--- config.mk ---
export PLATFORM = ihp-sg13g2
export DESIGN_NAME = ip2_test_loop_ctrl
export DESIGN_NICKNAME = d
export VERILOG_FILES = /design/src/rtl/cms_pix28_package.sv /design/src/rtl/ip2_test_loop_ctrl.sv
export SDC_FILE = /design/constraint.sdc
export NUM_CORES = 1
export LEC_CHECK = 0
export BUFFER_PORTS_ARGS = -buffer_cell sg13g2_buf_4
export CORE_UTILIZATION = 61
export DETAILED_ROUTE_END_ITERATION = 12
export HOLD_SLACK_MARGIN = 0.06
export PLACE_DENSITY_LB_ADDON = 0.12
export SYNTH_ARGS = -nofsm -noshare
export SYNTH_HDL_FRONTEND = slang
export SYNTH_SLANG_ARGS = --single-unit
--- constraint.sdc ---
create_clock -name clk -period 2.7 [get_ports clk]
set_clock_uncertainty 0.2 [all_clocks]
set_input_delay 0.405 -clock clk [delete_from_list [all_inputs] [get_ports clk]]
set_output_delay 0.405 -clock clk [all_outputs]
set_load 0.01 [all_outputs]
--- src/rtl/cms_pix28_package.sv ---
// Shared types and widths for the cms_pix28 ip2 test machines.
package cms_pix28_package;

    localparam int unsigned PhaseW     = 6;
    localparam int unsigned LoopCountW = 16;
    localparam int unsigned TimeoutW   = 20;

    typedef enum logic [2:0] {
        IDLE_LC      = 3'd0,
        ALIGN_LC     = 3'd1,
        TRIG_LC      = 3'd2,
        WAIT_DONE_LC = 3'd3,
        GAP_LC       = 3'd4,
        DONE_LC      = 3'd5,
        ERROR_LC     = 3'd6
    } state_t_sm_ip2_loop_ctrl;

endpackage

--- src/rtl/ip2_test_loop_ctrl.sv ---
// Loop controller for an ip2 test machine: launches the test on a fixed clk_counter phase,
// counts completions, spaces iterations by a gap and flags a missing completion as a timeout.
module ip2_test_loop_ctrl
    import cms_pix28_package::*;
(
    input  logic                    clk,
    input  logic                    reset,
    input  logic                    enable,
    input  logic [PhaseW-1:0]       clk_counter,
    input  logic                    start,
    input  logic                    abort,
    input  logic [PhaseW-1:0]       trig_phase,
    input  logic [LoopCountW-1:0]   loop_count_max,
    input  logic [LoopCountW-1:0]   loop_gap,
    input  logic [TimeoutW-1:0]     timeout_max,
    input  logic                    test_status_done,
    output logic                    test_enable_re,
    output logic                    loop_busy,
    output logic [LoopCountW-1:0]   loop_count,
    output logic                    loop_status_done,
    output logic                    loop_status_timeout,
    output state_t_sm_ip2_loop_ctrl sm_loop_state
);

    state_t_sm_ip2_loop_ctrl state_q, state_d;

    logic [TimeoutW-1:0]   tmo_q;
    logic [LoopCountW-1:0] gap_q;
    logic [LoopCountW-1:0] count_inc;
    logic                  done_d;
    logic                  done_re;
    logic                  clear;
    logic                  start_ok;
    logic                  phase_hit;
    logic                  tmo_hit;
    logic                  gap_hit;
    logic                  run_last;
    logic                  count_en;

    assign clear     = reset | ~enable;
    // A done level already high at launch has done_d set, so it never produces an edge.
    assign done_re   = test_status_done & ~done_d;
    assign count_inc = loop_count + 1'b1;
    assign start_ok  = (state_q == IDLE_LC) & start & ~abort;
    assign phase_hit = (clk_counter == trig_phase);
    assign tmo_hit   = (tmo_q == timeout_max);
    assign gap_hit   = (gap_q == loop_gap);
    assign run_last  = (loop_count_max != '0) & (count_inc == loop_count_max);
    assign count_en  = (state_q == WAIT_DONE_LC) & done_re & ~abort;

    always_ff @(posedge clk) begin
        if (clear) begin
            state_q <= IDLE_LC;
        end else begin
            state_q <= state_d;
        end
    end

    always_comb begin
        state_d = state_q;
        if (abort) begin
            state_d = IDLE_LC;
        end else begin
            unique case (state_q)
                IDLE_LC:      if (start) state_d = ALIGN_LC;
                ALIGN_LC:     if (phase_hit) state_d = TRIG_LC;
                TRIG_LC:      state_d = WAIT_DONE_LC;
                // Completion takes priority over a timeout reached on the same cycle.
                WAIT_DONE_LC: begin
                    if (done_re) begin
                        state_d = run_last ? DONE_LC : GAP_LC;
                    end else if (tmo_hit) begin
                        state_d = ERROR_LC;
                    end
                end
                GAP_LC:       if (gap_hit) state_d = ALIGN_LC;
                DONE_LC:      state_d = IDLE_LC;
                ERROR_LC:     state_d = ERROR_LC;
                default:      state_d = IDLE_LC;
            endcase
        end
    end

    always_comb begin
        sm_loop_state = state_q;
        loop_busy     = (state_q == ALIGN_LC) | (state_q == TRIG_LC) |
                        (state_q == WAIT_DONE_LC) | (state_q == GAP_LC);
    end

    always_ff @(posedge clk) begin
        if (clear) begin
            done_d              <= 1'b0;
            tmo_q               <= '0;
            gap_q               <= '0;
            test_enable_re      <= 1'b0;
            loop_count          <= '0;
            loop_status_done    <= 1'b0;
            loop_status_timeout <= 1'b0;
        end else begin
            done_d         <= test_status_done;
            tmo_q          <= (state_q == WAIT_DONE_LC) ? tmo_q + 1'b1 : '0;
            gap_q          <= (state_q == GAP_LC) ? gap_q + 1'b1 : '0;
            // Registered so the pulse lines up exactly with the TRIG_LC state cycle.
            test_enable_re <= (state_d == TRIG_LC);
            if (start_ok) begin
                loop_count          <= '0;
                loop_status_done    <= 1'b0;
                loop_status_timeout <= 1'b0;
            end
            if (count_en) begin
                loop_count <= count_inc;
            end
            if (state_d == DONE_LC) begin
                loop_status_done <= 1'b1;
            end
            if ((state_q == WAIT_DONE_LC) && (state_d == ERROR_LC)) begin
                loop_status_timeout <= 1'b1;
            end
        end
    end

endmodule

======== Word level (Yosys, flattened, before mapping) ========
Index checks and enable logic that the tools add are counted.
cells by class
  add/sub/neg operators ................... 3
  equal/unequal tests ..................... 12
  mux-type cells .......................... 13
  bitwise gates (word level) .............. 15
  reduce and logical (&&, ||, !) cells .... 8
operator list
  cell                                                             number
  16-bit by 1-bit adder with 16-bit output, second input constant  2
  16-bit == test                                                   2
  16-bit two-way mux                                               2
  20-bit by 1-bit adder with 20-bit output, second input constant  1
  20-bit == test                                                   1
  3-bit two-way mux                                                6
  3-bit case mux with 6 select lines                               1
  16-bit nonzero test                                              1
  3-bit == test, second input constant                             4
  3-bit by 2-bit == test with 1-bit output, second input constant  3
  1-bit AND                                                        6
  6-bit == test                                                    1
  2-bit nonzero test                                               3
  1-bit inverter                                                   5
  1-bit two-way mux                                                4
  1-bit bitwise OR                                                 4
  2-bit OR reduction                                               2
  3-bit by 1-bit == test with 1-bit output, second input constant  1
  3-bit logical NOT                                                1
  1-bit logical AND                                                1
word-level totals
  flip-flop bits (word level) ............. 59
  input port bits ......................... 70
  word-level logic and storage cells ...... 59

======== Depth between registers and ports, before layout ========
  word-level depth ........................ 10
  depth in mapped cells ................... 9

======== Worst setup path after synthesis ========
No wires, ideal clock.
  path type ............................... reg2reg
  start ................................... register loop_count[7]
  end ..................................... register test_enable_re
  setup time .............................. 0.129 ns
  arrival time ............................ 1.389 ns
  setup slack ............................. 0.982 ns
  cell stages (with the launch flop) ...... 10
  path buffers ............................ 2
  clock period less this slack ............ 1.718 ns
  cells stage by stage .................... dfrbpq_1 -> buf_2 -> nand4_1 -> buf_2 -> nor4_2 -> mux2_1 -> o21ai_1 -> a21oi_1 -> a21o_1 -> nor3_1
on the way
  cells in the longest elaborated chain, start to end .. 8
RTL lines
  item                                      line                       source
  start, declared                           ip2_test_loop_ctrl.sv:19   output logic [LoopCountW-1:0] loop_count,
  start signal, assigned                    ip2_test_loop_ctrl.sv:111  loop_count <= count_inc;
  16-bit by 1-bit adder with 16-bit output  ip2_test_loop_ctrl.sv:43   assign count_inc = loop_count + 1'b1;
  16-bit == test                            ip2_test_loop_ctrl.sv:48   assign run_last = (loop_count_max != '0) & (count_inc == loop_count_max);
  1-bit AND                                 ip2_test_loop_ctrl.sv:48
  1-bit two-way mux                         ip2_test_loop_ctrl.sv:71   state_d = run_last ? DONE_LC : GAP_LC;
  3-bit two-way mux                         ip2_test_loop_ctrl.sv:70   if (done_re) begin
  3-bit case mux with 6 select lines        ip2_test_loop_ctrl.sv:64   unique case (state_q)
  3-bit two-way mux                         ip2_test_loop_ctrl.sv:61   if (abort) begin
  3-bit by 2-bit == test with 1-bit output  ip2_test_loop_ctrl.sv:104  test_enable_re <= (state_d == TRIG_LC);
  end signal, assigned                      ip2_test_loop_ctrl.sv:104
  end, declared                             ip2_test_loop_ctrl.sv:17   output logic test_enable_re,
No other way between the ends.
A chain may end at the register's enable or synchronous reset.

======== Worst setup path after layout ========
Ends and elaborated chain as after synthesis.

==> out/qor.csv <==
metric;value;unit
status;complete, but fails checks;
violations;fanout limit;
netlist_instances;475;
num_vias;3696;
grt_overflow;0;
finalNetCount;698;
synth.ff_latch_count;59;
final-hold-violation-count;0;
via_per_inst;5.857;
power.static_leakage;193.0;nW
finalSetupViolations;0;
hold_class;in2reg;
arrival;2.17;ns
clockBufferDepth;2;
yosys.area.top_type_share;0.3996;
final_cells;631;
cts_tree;built;
dieArea;20710;um2
rows;28;
syn_area;7234;um2
start_kind;register;
htree_levels;4;
antenna_found_initial;0;
drt_first_iter_violations;317;
synth_cell_type_count;36;
drtPass1Iterations;5;
final_cell_mix;93 x buf_4, 65 x nor2_1, 59 x dfrbpq_1, 59 x tiehi, 53 x xnor2_1;
maxCapViolations;0;
ir_worst_vdd;2641;uV
place_hpwl;12.08;mm
setup.worst_path.end_class;register;
worst_setup_path_startpoint;loop_count[7]$_SDFFE_PP0P_;
grtUsagemetal4;0.0009048;
setup_tns;0;ns
worstReg2RegStart;loop_count[7]$_SDFFE_PP0P_;
grt_max_degree;17;
power;2.025;mW
coreArea;11480;um2
drc;0;
worstMarginPinSlew;0.4351;ns
cp_data_required_time;2.70;ns
synth_seq_area_share;0.3996;
diodes;0;
grt_pass1_vias;3694;
avgSynthCellArea;15.23;um2
initial_core_util;0.6301;
drt-wirelength-per-cell;24.11;um
postRouteAntennaNets;0;
die_w;143.9;um
final_common_cell;buf_4;
drt-total-wl;15.21;mm
area_growth;27.79;%
fin_crit;2.169;ns
clock-sinks;59;
layout-drive-gt1-share;0.1854;
reg2regPathDepth;7;
ioPinCount;93;
power.density;219.0;nW/um2
rsz0062_at_grt;no;
tap_cells;0;
r2r_slack;0.53;ns
path_cells;nand4_1 -> nor4_2 -> mux2_1 -> o21ai_1 -> a21oi_1 -> a21o_1 -> nor3_1;
path_delay_family;simple AND/OR/NAND/NOR gates;
crit_fanout;8;
numCtsBuffers;17;
slew_headroom;0.8265;
slew_violations;0;
crit_end;test_enable_re$_SDFF_PP0_;
ys_top_cells_by_area;dfrbpq_1 40%, xnor2_1 11%, xor2_1 7.0%;
drv_fanout;1;
max_freq;461.0;MHz
slowest_stage;nor4_2;
grt_first_pass_wirelength;24.16;mm
track_usage;0.1052;
grtUsagemetal2;0.2870;
cp.depth;7;
slowest_delay;0.42;ns
worstReg2RegEnd;test_enable_re$_SDFF_PP0_;
grt_busiest_layer;Metal2;
yosysWarningCount;1;
grt_use_metal3;0.1492;
port_buffers;92;
gp_congestion;0.5122;
die_y;143.9;um
criticalPathCategory;reg2reg;
place_inst;608;
yosysTopAreaCell;dfrbpq_1;
cts_root_buf;buf_4;
clk_latency;0.33;ns
clk_pin_slew;0.03;ns
crit_buf_inv;0;
post-route-period-util;0.8035;
area by class of cell:
cell class / instances / area (um2)
multi-input cells: 363 / 3930
inverters: 16 / 87.09
tie cells: 59 / 428.2
clock buffers: 17 / 391.9
repair buffers: 112 / 1490
fillers: 515 / 2237
clock inverters: 5 / 27.22
flip-flops and latches: 59 / 2890
synth_stat cells:
library cell,instances
nor3_2,1
buf_2,11
a21oi_1,21
inv_1,16
or3_2,1
nand2_2,1
o21ai_1,19
nor2_1,65
tiehi,1
buf_4,3
nand3_1,23
or2_1,2
xnor2_1,53
and3_1,5
nand2b_1,11
buf_1,21
nor4_2,2
mux4_1,1
and4_1,7
and3_2,3
mux2_1,3
and2_1,4
a221oi_1,2
nor3_1,20
nor4_1,11
or3_1,3
a22oi_1,10
dfrbpq_1,59
nand3b_1,5
a21o_1,6
xor2_1,35
nand4_1,19
nor2b_1,10
nand2_1,18
or4_1,2
buf_8,1
registers in the layout, summed over array words and instances (netlist names):
signal and cells:
done_d 1, sm_loop_state 3, loop_status_timeout 1, gap_q 16
loop_count 16, tmo_q 20, test_enable_re 1, loop_status_done 1
kinds of logic after synthesis:
kind of cell / Yosys count / synth area share
muxes: 4 / 0.01279
DFF: 59 / 0.3996
and+or+nand+nor: 213 / 0.2742
other: 1 / 0.001003
xor gates and xnor gates: 88 / 0.1766
buffers and inverters: 52 / 0.05619
AOI/OAI and AO/OA: 58 / 0.07971
metal layers:
| layer | wire, um | vias up |
|---|---|---|
| Metal3 | 6047 | 162 |
| Metal1 | - | 1919 |
| Metal4 | 758 | 0 |
| Metal2 | 8406 | 1615 |
| Metal5 | 0 | - |
metrics by stage:
step,hold WS [ns],cell area [um2],utilization,setup slack [ns]
2_1_floorplan,0.08720,7655,-,0.9823
3_3_place_gp,0.09363,8809,0.7672,0.7663
3_5_place_dp,0.09448,8809,0.7672,0.6314
4_1_cts,0.07941,9244,0.8052,0.5569
5_1_grt,0.09333,9244,0.8052,0.3645
6_report,0.09415,9244,0.8052,0.5307
where the power goes:
group          switching (mW)  internal (mW)  total (mW)
Clock                   0.259          0.451       0.710
Sequential           0.000683           1.18        1.18
Combinational          0.0547         0.0764       0.131
Total                   0.314           1.71        2.02
what timing repair did:
action                                 CTS  global route
resized for setup                        0             0
endpoints found under the hold margin    1             0
setup buffers                            0             0
hold buffers                             1             0
worst reg2reg max path, stage delays in order, from the launching register on:
cell      delay, ns
dfrbpq_1       0.27
nand4_1        0.41
nor4_2         0.42
mux2_1         0.25
o21ai_1        0.10
a21oi_1        0.14
a21o_1         0.16
nor3_1         0.09
how the worst min path moves through the flow:
stage | cells after the start | slack, ns | from | to
6_report | 3 | 0.09 | abort | test_enable_re$_SDFF_PP0_
5_1_grt | 3 | 0.09 | abort | test_enable_re$_SDFF_PP0_
4_1_cts | 3 | 0.08 | abort | test_enable_re$_SDFF_PP0_
3_5_place_dp | 2 | 0.09 | loop_status_done$_SDFFE_PP0P_ | loop_status_done$_SDFFE_PP0P_
3_3_place_gp | 2 | 0.09 | loop_status_done$_SDFFE_PP0P_ | loop_status_done$_SDFFE_PP0P_
2_1_floorplan | 2 | 0.09 | loop_status_done$_SDFFE_PP0P_ | loop_status_done$_SDFFE_PP0P_
Power figures use the tool's default switching activity.
